===== src/rtl/io_bus_router_if.sv =====
// CPU, RAM and VGA bus signals of io_bus_router grouped into one bundle.
// slave is the router's view; master is the CPU/decoder/downstream side.
interface io_bus_router_if #(
  parameter int unsigned VGA_AW = 18
);
  logic              cpu_req;
  logic              cpu_we;
  logic [63:0]       cpu_addr;
  logic [63:0]       cpu_wdata;
  logic              sel_io;
  logic              sel_led;
  logic              sel_sw;
  logic              sel_vga;
  logic              cpu_busy;
  logic              cpu_ack;
  logic              cpu_err;
  logic [63:0]       cpu_rdata;
  logic              ram_req;
  logic              ram_we;
  logic [63:0]       ram_addr;
  logic [63:0]       ram_wdata;
  logic [63:0]       ram_rdata;
  logic              ram_ack;
  logic              vga_req;
  logic              vga_we;
  logic [VGA_AW-1:0] vga_addr;
  logic [63:0]       vga_wdata;
  logic [63:0]       vga_rdata;
  logic              vga_ack;

  modport slave (
    input  cpu_req, cpu_we, cpu_addr, cpu_wdata,
    input  sel_io, sel_led, sel_sw, sel_vga,
    output cpu_busy, cpu_ack, cpu_err, cpu_rdata,
    output ram_req, ram_we, ram_addr, ram_wdata,
    input  ram_rdata, ram_ack,
    output vga_req, vga_we, vga_addr, vga_wdata,
    input  vga_rdata, vga_ack
  );

  modport master (
    output cpu_req, cpu_we, cpu_addr, cpu_wdata,
    output sel_io, sel_led, sel_sw, sel_vga,
    input  cpu_busy, cpu_ack, cpu_err, cpu_rdata,
    input  ram_req, ram_we, ram_addr, ram_wdata,
    output ram_rdata, ram_ack,
    input  vga_req, vga_we, vga_addr, vga_wdata,
    output vga_rdata, vga_ack
  );
endinterface


===== src/rtl/io_bus_router.sv =====
// Raisin64 data-side router: steers one CPU load/store to RAM, VGA or local LED/SW regs.
// Optional macro BUS_TIMEOUT_EN adds a downstream wait limit of TIMEOUT_CYCLES.
module io_bus_router #(
  parameter int unsigned LED_W          = 16,
  parameter int unsigned SW_W           = 16,
  parameter int unsigned VGA_AW         = 18,
  parameter int unsigned TIMEOUT_CYCLES = 255
) (
  input  logic             clk,
  input  logic             rst,
  io_bus_router_if.slave   bus,
  output logic [LED_W-1:0] led,
  input  logic [SW_W-1:0]  sw
);

  typedef enum logic [1:0] {IDLE, RAM, VGA, DONE} state_e;

  state_e           state_q;
  logic             we_q;
  logic [63:0]      addr_q;
  logic [63:0]      wdata_q;
  logic [63:0]      rdata_q;
  logic             busy_q;
  logic             ack_q;
  logic             err_q;
  logic             ram_req_q;
  logic             vga_req_q;
  logic [LED_W-1:0] led_q;
  logic [SW_W-1:0]  sw_meta_q;
  logic [SW_W-1:0]  sw_sync_q;

  logic             ds_ack;
  logic [63:0]      ds_rdata;
  logic [63:0]      local_rdata;
  logic             timeout;

  always_ff @(posedge clk) begin
    if (rst) begin
      sw_meta_q <= '0;
      sw_sync_q <= '0;
    end else begin
      sw_meta_q <= sw;
      sw_sync_q <= sw_meta_q;
    end
  end

  // An ack on the channel not currently in use is never looked at.
  always_comb begin
    ds_ack      = 1'b0;
    ds_rdata    = bus.ram_rdata;
    local_rdata = '0;
    if (state_q == RAM) begin
      ds_ack = bus.ram_ack;
    end else if (state_q == VGA) begin
      ds_ack   = bus.vga_ack;
      ds_rdata = bus.vga_rdata;
    end
    if (!bus.cpu_we) begin
      local_rdata = bus.sel_led ? 64'(led_q) : 64'(sw_sync_q);
    end
  end

`ifdef BUS_TIMEOUT_EN
  localparam int unsigned TW = $clog2(TIMEOUT_CYCLES + 1);
  logic [TW-1:0] cnt_q;

  assign timeout = (cnt_q == TW'(TIMEOUT_CYCLES - 1));

  always_ff @(posedge clk) begin
    if (rst) begin
      cnt_q <= '0;
    end else if (state_q == IDLE && bus.cpu_req) begin
      cnt_q <= '0;
    end else if ((state_q == RAM || state_q == VGA) && !ds_ack && !timeout) begin
      cnt_q <= cnt_q + 1'b1;
    end
  end
`else
  assign timeout = 1'b0;
`endif

  always_ff @(posedge clk) begin
    if (rst) begin
      state_q   <= IDLE;
      we_q      <= 1'b0;
      addr_q    <= '0;
      wdata_q   <= '0;
      rdata_q   <= '0;
      busy_q    <= 1'b0;
      ack_q     <= 1'b0;
      err_q     <= 1'b0;
      ram_req_q <= 1'b0;
      vga_req_q <= 1'b0;
      led_q     <= '0;
    end else begin
      case (state_q)
        IDLE: begin
          if (bus.cpu_req) begin
            we_q    <= bus.cpu_we;
            addr_q  <= bus.cpu_addr;
            wdata_q <= bus.cpu_wdata;
            busy_q  <= 1'b1;
            if (!bus.sel_io) begin
              state_q   <= RAM;
              ram_req_q <= 1'b1;
            end else if (bus.sel_vga) begin
              state_q   <= VGA;
              vga_req_q <= 1'b1;
            end else begin
              // Local page or unmapped IO completes without a downstream wait.
              state_q <= DONE;
              ack_q   <= 1'b1;
              err_q   <= !(bus.sel_led || bus.sel_sw);
              rdata_q <= (bus.sel_led || bus.sel_sw) ? local_rdata : '0;
              if (bus.sel_led && bus.cpu_we) begin
                led_q <= bus.cpu_wdata[LED_W-1:0];
              end
            end
          end
        end
        RAM, VGA: begin
          if (ds_ack || timeout) begin
            state_q   <= DONE;
            ram_req_q <= 1'b0;
            vga_req_q <= 1'b0;
            ack_q     <= 1'b1;
            err_q     <= !ds_ack;
            rdata_q   <= (ds_ack && !we_q) ? ds_rdata : '0;
          end
        end
        DONE: begin
          state_q <= IDLE;
          ack_q   <= 1'b0;
          err_q   <= 1'b0;
          busy_q  <= 1'b0;
        end
        default: state_q <= IDLE;
      endcase
    end
  end

  assign bus.cpu_busy  = busy_q;
  assign bus.cpu_ack   = ack_q;
  assign bus.cpu_err   = err_q;
  assign bus.cpu_rdata = rdata_q;
  assign bus.ram_req   = ram_req_q;
  assign bus.ram_we    = we_q;
  assign bus.ram_addr  = addr_q;
  assign bus.ram_wdata = wdata_q;
  assign bus.vga_req   = vga_req_q;
  assign bus.vga_we    = we_q;
  assign bus.vga_addr  = addr_q[VGA_AW-1:0];
  assign bus.vga_wdata = wdata_q;
  assign led           = led_q;

endmodule

===== src/flat_wrapper.sv =====
// flat-port wrapper written by rule: the top's interface ports become plain ports
module io_bus_router_flat 
#(
  parameter int unsigned LED_W          = 16,
  parameter int unsigned SW_W           = 16,
  parameter int unsigned VGA_AW         = 18,
  parameter int unsigned TIMEOUT_CYCLES = 255
)
  (clk, rst, led, sw, bus_cpu_req, bus_cpu_we, bus_cpu_addr, bus_cpu_wdata, bus_sel_io, bus_sel_led, bus_sel_sw, bus_sel_vga, bus_cpu_busy, bus_cpu_ack, bus_cpu_err, bus_cpu_rdata, bus_ram_req, bus_ram_we, bus_ram_addr, bus_ram_wdata, bus_ram_rdata, bus_ram_ack, bus_vga_req, bus_vga_we, bus_vga_addr, bus_vga_wdata, bus_vga_rdata, bus_vga_ack);
  io_bus_router_if #(.VGA_AW(VGA_AW)) bus_i ();
  input  logic clk;
  input  logic rst;
  output logic [LED_W-1:0] led;
  input  logic [SW_W-1:0] sw;
  input wire logic [$bits(bus_i.cpu_req)-1:0] bus_cpu_req;
  input wire logic [$bits(bus_i.cpu_we)-1:0] bus_cpu_we;
  input wire logic [$bits(bus_i.cpu_addr)-1:0] bus_cpu_addr;
  input wire logic [$bits(bus_i.cpu_wdata)-1:0] bus_cpu_wdata;
  input wire logic [$bits(bus_i.sel_io)-1:0] bus_sel_io;
  input wire logic [$bits(bus_i.sel_led)-1:0] bus_sel_led;
  input wire logic [$bits(bus_i.sel_sw)-1:0] bus_sel_sw;
  input wire logic [$bits(bus_i.sel_vga)-1:0] bus_sel_vga;
  output wire logic [$bits(bus_i.cpu_busy)-1:0] bus_cpu_busy;
  output wire logic [$bits(bus_i.cpu_ack)-1:0] bus_cpu_ack;
  output wire logic [$bits(bus_i.cpu_err)-1:0] bus_cpu_err;
  output wire logic [$bits(bus_i.cpu_rdata)-1:0] bus_cpu_rdata;
  output wire logic [$bits(bus_i.ram_req)-1:0] bus_ram_req;
  output wire logic [$bits(bus_i.ram_we)-1:0] bus_ram_we;
  output wire logic [$bits(bus_i.ram_addr)-1:0] bus_ram_addr;
  output wire logic [$bits(bus_i.ram_wdata)-1:0] bus_ram_wdata;
  input wire logic [$bits(bus_i.ram_rdata)-1:0] bus_ram_rdata;
  input wire logic [$bits(bus_i.ram_ack)-1:0] bus_ram_ack;
  output wire logic [$bits(bus_i.vga_req)-1:0] bus_vga_req;
  output wire logic [$bits(bus_i.vga_we)-1:0] bus_vga_we;
  output wire logic [$bits(bus_i.vga_addr)-1:0] bus_vga_addr;
  output wire logic [$bits(bus_i.vga_wdata)-1:0] bus_vga_wdata;
  input wire logic [$bits(bus_i.vga_rdata)-1:0] bus_vga_rdata;
  input wire logic [$bits(bus_i.vga_ack)-1:0] bus_vga_ack;
  assign bus_i.cpu_req = bus_cpu_req;
  assign bus_i.cpu_we = bus_cpu_we;
  assign bus_i.cpu_addr = bus_cpu_addr;
  assign bus_i.cpu_wdata = bus_cpu_wdata;
  assign bus_i.sel_io = bus_sel_io;
  assign bus_i.sel_led = bus_sel_led;
  assign bus_i.sel_sw = bus_sel_sw;
  assign bus_i.sel_vga = bus_sel_vga;
  assign bus_cpu_busy = bus_i.cpu_busy;
  assign bus_cpu_ack = bus_i.cpu_ack;
  assign bus_cpu_err = bus_i.cpu_err;
  assign bus_cpu_rdata = bus_i.cpu_rdata;
  assign bus_ram_req = bus_i.ram_req;
  assign bus_ram_we = bus_i.ram_we;
  assign bus_ram_addr = bus_i.ram_addr;
  assign bus_ram_wdata = bus_i.ram_wdata;
  assign bus_i.ram_rdata = bus_ram_rdata;
  assign bus_i.ram_ack = bus_ram_ack;
  assign bus_vga_req = bus_i.vga_req;
  assign bus_vga_we = bus_i.vga_we;
  assign bus_vga_addr = bus_i.vga_addr;
  assign bus_vga_wdata = bus_i.vga_wdata;
  assign bus_i.vga_rdata = bus_vga_rdata;
  assign bus_i.vga_ack = bus_vga_ack;
  io_bus_router #(.LED_W(LED_W), .SW_W(SW_W), .VGA_AW(VGA_AW), .TIMEOUT_CYCLES(TIMEOUT_CYCLES)) u_core (.clk(clk), .rst(rst), .bus(bus_i), .led(led), .sw(sw));
endmodule

===== config.mk =====
export PLATFORM = asap7
export DESIGN_NAME = io_bus_router_flat
export DESIGN_NICKNAME = d
export VERILOG_FILES = /design/src/rtl/io_bus_router_if.sv /design/src/rtl/io_bus_router.sv /design/src/flat_wrapper.sv
export SDC_FILE = /design/constraint.sdc
export NUM_CORES = 1
export LEC_CHECK = 0
export BUFFER_PORTS_ARGS = -buffer_cell BUFx2_ASAP7_75t_R
export CAP_MARGIN = 40
export CORE_MARGIN = 0.75
export CORE_UTILIZATION = 49
export CORNER = TC
export CTS_CLUSTER_DIAMETER = 5
export DETAILED_ROUTE_END_ITERATION = 16
export PLACE_DENSITY = 0.81
export RECOVER_POWER = 100
export SKIP_CTS_REPAIR_TIMING = 1
export SYNTH_ARGS = -nofsm -noshare
export SYNTH_HDL_FRONTEND = slang
export SYNTH_SLANG_ARGS = --single-unit

===== constraint.sdc =====
# times in ps, capacitances in fF
create_clock -name clk -period 355 [get_ports clk]
set_input_delay 17.75 -clock clk [delete_from_list [all_inputs] [get_ports clk]]
set_output_delay 17.75 -clock clk [all_outputs]
set_load 0.5 [all_outputs]

==> results of run 1 <==
[routing by layer]
metal | part of all wire [%] | GRT usage [%] | wire (um) | up-vias
M7 | 0 | 0 | 0 | -
M6 | 0 | 0 | 0 | 0
M5 | 6.7 | 5.12 | 362 | 0
M4 | 15 | 7.55 | 810 | 385
M3 | 49 | 24.6 | 2660 | 1588
M2 | 29 | 26.9 | 1570 | 8067
M1 | - | - | - | 5939
[final timing paths]
path / slack (ps) / start / end
setup reg to reg: 8 / u_core.state_q[0] / u_core.bus.ram_wdata[39]
setup / recovery: 8 / u_core.state_q[0] / u_core.bus.ram_wdata[39]
hold reg to reg: 44 / u_core.sw_meta_q[9] / u_core.sw_sync_q[9]
hold / removal: -41 / bus_cpu_wdata[8] / u_core.bus.ram_wdata[8]
[cell type report]
cell class	count	area [um2]	area share, %
well taps	134	3.91	1.66
repair buffers	984	72.4	30.8
clock inverters	3	0.467	0.198
clock buffers	55	9.17	3.90
flip-flops and latches	248	72.3	30.7
multi-input cells	668	67.2	28.5
inverters	225	9.90	4.21
[cells in the mapped netlist (19+ instances only)]
library cell	number
AND2x2	50
AND3x1	66
AO21x1	55
AO32x1	50
AOI21x1	20
BUFx2	178
DFFHQNx1	248
INVx1	224
NAND2x1	19
NOR2x1	69
OA211x2	163
OR2x2	130
[power by group]
group / internal (mW) / switching (mW) / total [mW]
sequential: 1.00 / 0.0526 / 1.05
clock: 0.501 / 0.319 / 0.819
combinational: 0.503 / 0.398 / 0.901
total: 2.00 / 0.769 / 2.77
[state kept, by name, summed over array words and instances (netlist names)]
| name | count |
|---|---|
| u_core.bus.cpu_rdata | 64 |
| u_core.bus.ram_addr | 64 |
| u_core.bus.ram_wdata | 64 |
| u_core.led | 16 |
| u_core.sw_meta_q | 16 |
| u_core.sw_sync_q | 16 |
| u_core.state_q | 2 |
| u_core.bus.cpu_ack | 1 |
| u_core.bus.cpu_busy | 1 |
| u_core.bus.cpu_err | 1 |
| u_core.bus.ram_req | 1 |
| u_core.bus.ram_we | 1 |
| u_core.bus.vga_req | 1 |
[cells by family (layout without fill, tap and decap cells)]
group                     Yosys count  in the layout  synth area share (%)
DFF                               248            248                  44.3
and+or+nand+nor                   355            355                  19.1
AOI/OAI and AO/OA                 312            312                  21.9
buffers and inverters             413           1267                  14.6
xor gates and xnor gates            1              1                 0.107
[critical path, delay by kind of cell, from the launching register on]
family	cells	cell delay (ps)
DFF	1	87
and+or+nand+nor	2	50
buffers and inverters	2	56
AOI/OAI and AO/OA	1	77
[placed cells by master, fill, tap and decap left out]
cell,synthesis,final
BUFx2,178,976
DFFHQNx1,248,246
INVx1,224,223
OA211x2,163,163
OR2x2,130,130
NOR2x1,69,69
AND3x1,66,66
AO21x1,55,55
AND2x2,50,50
AO32x1,50,50
BUFx8,0,32
AOI21x1,20,20
NAND2x1,19,19
AOI211x1,18,18
OR3x1,18,18
BUFx3,7,10
BUFx10,0,6
BUFx4,0,5
BUFx6f,2,4
BUFx24,0,3
BUFx4f,1,3
OAI21x1,2,2
OA21x2,2,2
INVx3,0,2
DFFHQNx2,0,2
AND2x4,1,1
INVx4,0,1
INVx2,1,1
OR5x1,1,1
XOR2x1,1,1
OR3x2,1,1
AO22x1,1,1
AOI22x1,1,1
CKINVDCx5p33,0,1
[metrics by stage]
step / cell area (um2) / setup WS (ps)
after floorplan: 163 / 83.9
after global placement: 198 / 46.3
after detailed placement: 198 / 41.4
after CTS: 207 / 43.3
after global routing: 235 / 17.4
final: 235 / 8.26
==> flow_metrics.tcl, run 1 <==
set metrics [dict create \
    synthCells 1329 \
    cts.sinks 248 \
    ant_nets 0 \
    period_needed_ps 347 \
    dp_cells 1872 \
    final_core_util_pct 71.3 \
    die_x_um 19.8 \
    rr_worst_depth 5 \
    clkLatencyLatePin_ps 93 \
    worst-slew-pin-transition_ps 509 \
    path_max_fanout 129 \
    critPathKind "register to register" \
    violations "negative hold slack, max-capacitance violations, max-slew violations" \
    crit_chain "AND2x4 > NAND2x1 > BUFx10 > OA211x2 > BUFx2" \
    die_area_um2 390 \
    synth.area.top_cells "DFFHQNx1 44%, OA211x2 12%, BUFx2 7.9%, OR2x2 7.0%, INVx1 6.0%" \
    drt_iter0_drc 525 \
    seq_area_frac_synth_pct 44.3 \
    syn_nets 1611 \
    synth-seq-cells 248 \
    stdcell_count 2317 \
    rows 67 \
    clock_path_buffers 3 \
    power_density_nw_per_um2 11800 \
    end_kind "register" \
    fin_nets 2443 \
    yosysTopAreaCell "DFFHQNx1" \
    dp_hpwl_um 3340 \
    tritoncts "done" \
    nFillCells 1380 \
    hold_class "input pin to register" \
    crit_arrival_ps 434 \
    slowest_stage "DFFHQNx2" \
    clock_skew_ps 7.71 \
    via_per_inst 6.90 \
    path_clk_slew_ps 15 \
    io_buffer_count 578 \
    avgSynthCellArea_um2 0.123 \
    root_buffer "BUFx4" \
    area_growth_pct 44.1 \
    grt_pass1_vias 12700 \
    status "complete, but fails checks" \
    start_kind "register" \
    globalplace.congestion 0.600 \
    diodes 0 \
    grt_first_pass_wirelength_um 6530 \
    yosysWarningCount 1 \
    finalCritPeriodShare_pct 97.7 \
    whs_path_depth 2 \
    fin_tns_setup_ps 0 \
    first_pass_iters 4 \
    drcViolationCount 0 \
    finalSetupViolCount 0 \
    vias 16000 \
    ys_async_sr_fraction_pct 0 \
    dieHeight_um 19.8 \
    synth_cell_type_count 26 \
    boundaryPins 579 \
    initial_utilization_pct 49.5 \
    track_usage_pct 13.0 \
    routed_wl_um 5410 \
    cts_buffers 34 \
    rsz0062_at_grt "false" \
    cap_violations 1 \
    synth_flop_cell "DFFHQNx1" \
    worstPathRequired_ps 443 \
    grt_max_degree 130 \
    p_leak_nw 217 \
    drive_gt1_share_pct 63.8 \
    max_freq_mhz 2880 \
    cts_htree_levels 2 \
    core_um2 330 \
    slew_viol_final 85 \
    synth_area_um2 163 \
    relSlewSlack_pct -59.0 \
    p_total_mw 2.77 \
    synth_top_area_share_pct 44.3 \
    globalRoute.totalOverflow 0 \
    whs_ps -40.6 \
    peakVddDrop_uv 3510 \
    finalHoldViolations 131 \
    max_stage_delay_ps 87 \
    wl_per_cell_um 2.33 \
]
Power figures use the tool's default switching activity.
==> run 2, diff against run 1 <==
--- a/config.mk
+++ b/config.mk
@@ -5,10 +5,12 @@
 export SDC_FILE = /design/constraint.sdc
 export NUM_CORES = 1
 export LEC_CHECK = 0
+export ABC_AREA = 1
 export BUFFER_PORTS_ARGS = -buffer_cell BUFx2_ASAP7_75t_R
 export CAP_MARGIN = 40
+export CORE_ASPECT_RATIO = 1.2
 export CORE_MARGIN = 0.75
-export CORE_UTILIZATION = 49
+export CORE_UTILIZATION = 50
 export CORNER = TC
 export CTS_CLUSTER_DIAMETER = 5
 export DETAILED_ROUTE_END_ITERATION = 16
==> run 2 against run 1 <==
  * The flow finishes with violations (negative hold slack, max-slew violations)
  * Critical endpoint is now u_core.bus.ram_wdata[58]
  * Largest power group is now combinational logic
  * Synthesized area up 7.5%
  * Via count up 4.1%
  * Largest cell class is now multi-input gates
  * Design area up 6.1%
  * Sequential power about the same
  * Maximum frequency up 2.7%
  * Utilization up 0.98 points
==> flow_metrics.tcl, run 2 <==
set metrics [dict create \
    synth_flop_cell "DFFHQNx1" \
    rows 75 \
    power_density_nw_per_um2 12000 \
    die_area_um2 410 \
    crit_buf_inv 5 \
    m3WireLength_um 2840 \
    ant_nets 0 \
    whs_ps -50.7 \
    violations "negative hold slack, max-slew violations" \
    worstPathRequired_ps 434 \
    grt_pass1_vias 13100 \
    rsz0062_at_grt "false" \
    vias 16600 \
    cap_violations 0 \
    max_freq_mhz 2960 \
    fin_nets 2562 \
    nFillCells 1433 \
    drive_gt1_share_pct 59.6 \
    worst-slew-pin-transition_ps 322 \
    io_buffer_count 578 \
    drt_iter0_drc 218 \
    initial_utilization_pct 50.8 \
    status "complete, but fails checks" \
    final_cell_area_um2 250 \
    yosysWarningCount 1 \
    seqCellArea_um2 72.3 \
    r2r_slack_ps 20 \
    period_needed_ps 338 \
    hold_class "input pin to register" \
    synth-seq-cells 248 \
    place_area_um2 210 \
    start_kind "input pin" \
    layout_commonest_cell "BUFx2" \
    path_clk_slew_ps 15 \
    wl_m2_um 1720 \
    slew_viol_final 44 \
    core_um2 346 \
    fin_tns_setup_ps 0 \
    avgSynthCellArea_um2 0.124 \
    ys_async_sr_fraction_pct 0 \
    synth_cell_type_count 28 \
    diodes 0 \
    path_common_cell "BUFx2" \
    area_growth_pct 42.2 \
    yosysTopAreaCell "DFFHQNx1" \
    synth_commonest_cells "259 x OA21x2, 248 x DFFHQNx1, 227 x INVx1" \
    peakVddDrop_uv 4860 \
    synth.area.top_cells "DFFHQNx1 41%, OA21x2 15%, BUFx2 6.9%, NAND2x1 6.1%, AOI21x1 5.7%" \
    seq_area_frac_synth_pct 41.2 \
    cts.sinks 248 \
    finalHoldViolations 193 \
    finalCritPeriodShare_pct 95.1 \
    cts_buffers 35 \
    grt_first_pass_wirelength_um 6900 \
    multi_input_area_um2 77.7 \
    finalSetupViolCount 0 \
    tritoncts "done" \
    dp_slack_ps 36.8 \
    synth_top_area_share_pct 41.2 \
    path_max_fanout 43 \
    boundaryPins 579 \
    globalplace.congestion 0.633 \
    cts_htree_levels 2 \
    grt_max_degree 80 \
    die_x_um 18.6 \
    synthCells 1416 \
    track_usage_pct 13.3 \
    routed_wl_um 5810 \
    clock_skew_ps 7.22 \
    drcViolationCount 0 \
    crit_family "buffers and inverters" \
    syn_nets 1698 \
    worst_slack_ps 17.5 \
    m4_length_um 940 \
    synth_area_um2 176 \
    crit_arrival_ps 417 \
    final_cell_mix "994 x BUFx2, 259 x OA21x2, 248 x DFFHQNx1" \
    end_kind "register" \
    via_per_inst 6.78 \
    yosysMostFrequentCell "OA21x2" \
    dp_hpwl_um 3610 \
    first_pass_iters 4 \
    root_buffer "BUFx4" \
    critPathKind "input pin to register" \
    clock_path_buffers 3 \
    wl_per_cell_um 2.37 \
    max_stage_delay_ps 141 \
    p_leak_nw 237 \
    relSlewSlack_pct -0.474 \
    clkLatencyLatePin_ps 96 \
    crit_chain "BUFx2 > BUFx4 > INVx1 > BUFx2 > OA21x2 > OA21x2 > BUFx2" \
    slowest_stage "INVx1" \
    dieHeight_um 22.0 \
    globalRoute.totalOverflow 0 \
]
[run 2: worst min-delay path, stage by stage]
cell and delay [ps]:
BUFx2 18, NOR2x1 11, AOI211x1 10
[run 2: per-layer routing]
layer,vias up,track usage [%],share of wire (%)
M1,6140,-,-
M7,-,0,0
M2,8482,25.7,30
M5,4,4.87,5.3
M4,363,9.29,16
M3,1640,25.7,49
M6,6,0.155,0.12
[run 2: logic make-up after synthesis]
family                    synth area share (%)
AOI/OAI and AO/OA                         31.3
xor gates and xnor gates                0.0913
buffers and inverters                     14.6
DFF                                       41.2
and+or+nand+nor                           12.9
[run 2: through the flow]
stage | cells | utilization [%] | power, mW
finish | 2455 | 72.3 | 3.01
global route | 2455 | 72.3 | 3.08
CTS | 2043 | 63.6 | 2.84
detailed placement | 1981 | 60.7 | 2.01
global placement | 1981 | 60.7 | 2.00
floorplan | 1416 | - | 1.81
[run 2: power by group]
part | internal (mW) | leakage, nW | switching (mW)
clock | 0.524 | 13.8 | 0.342
combinational | 0.521 | 167 | 0.561
sequential | 1.02 | 55.6 | 0.0440
[run 2: worst paths after layout]
| path | start | endpoint | cells after the start |
|---|---|---|---|
| min | bus_cpu_wdata[12] | u_core.led[12] | 3 |
| max | rst | u_core.bus.ram_wdata[58] | 7 |
| max reg2reg | u_core.state_q[0] | u_core.bus.ram_wdata[21] | 6 |
| min reg2reg | u_core.sw_meta_q[8] | u_core.sw_sync_q[8] | 1 |
[run 2: area by class of cell]
class	count	share of cell area (%)
Inverter	230	4.06
Clock buffer	56	3.80
Clock inverter	6	0.321
Sequential cell	248	29.0
Tap cell	150	1.75
Multi-Input combinational cell	752	31.1
Timing Repair Buffer	1013	30.0
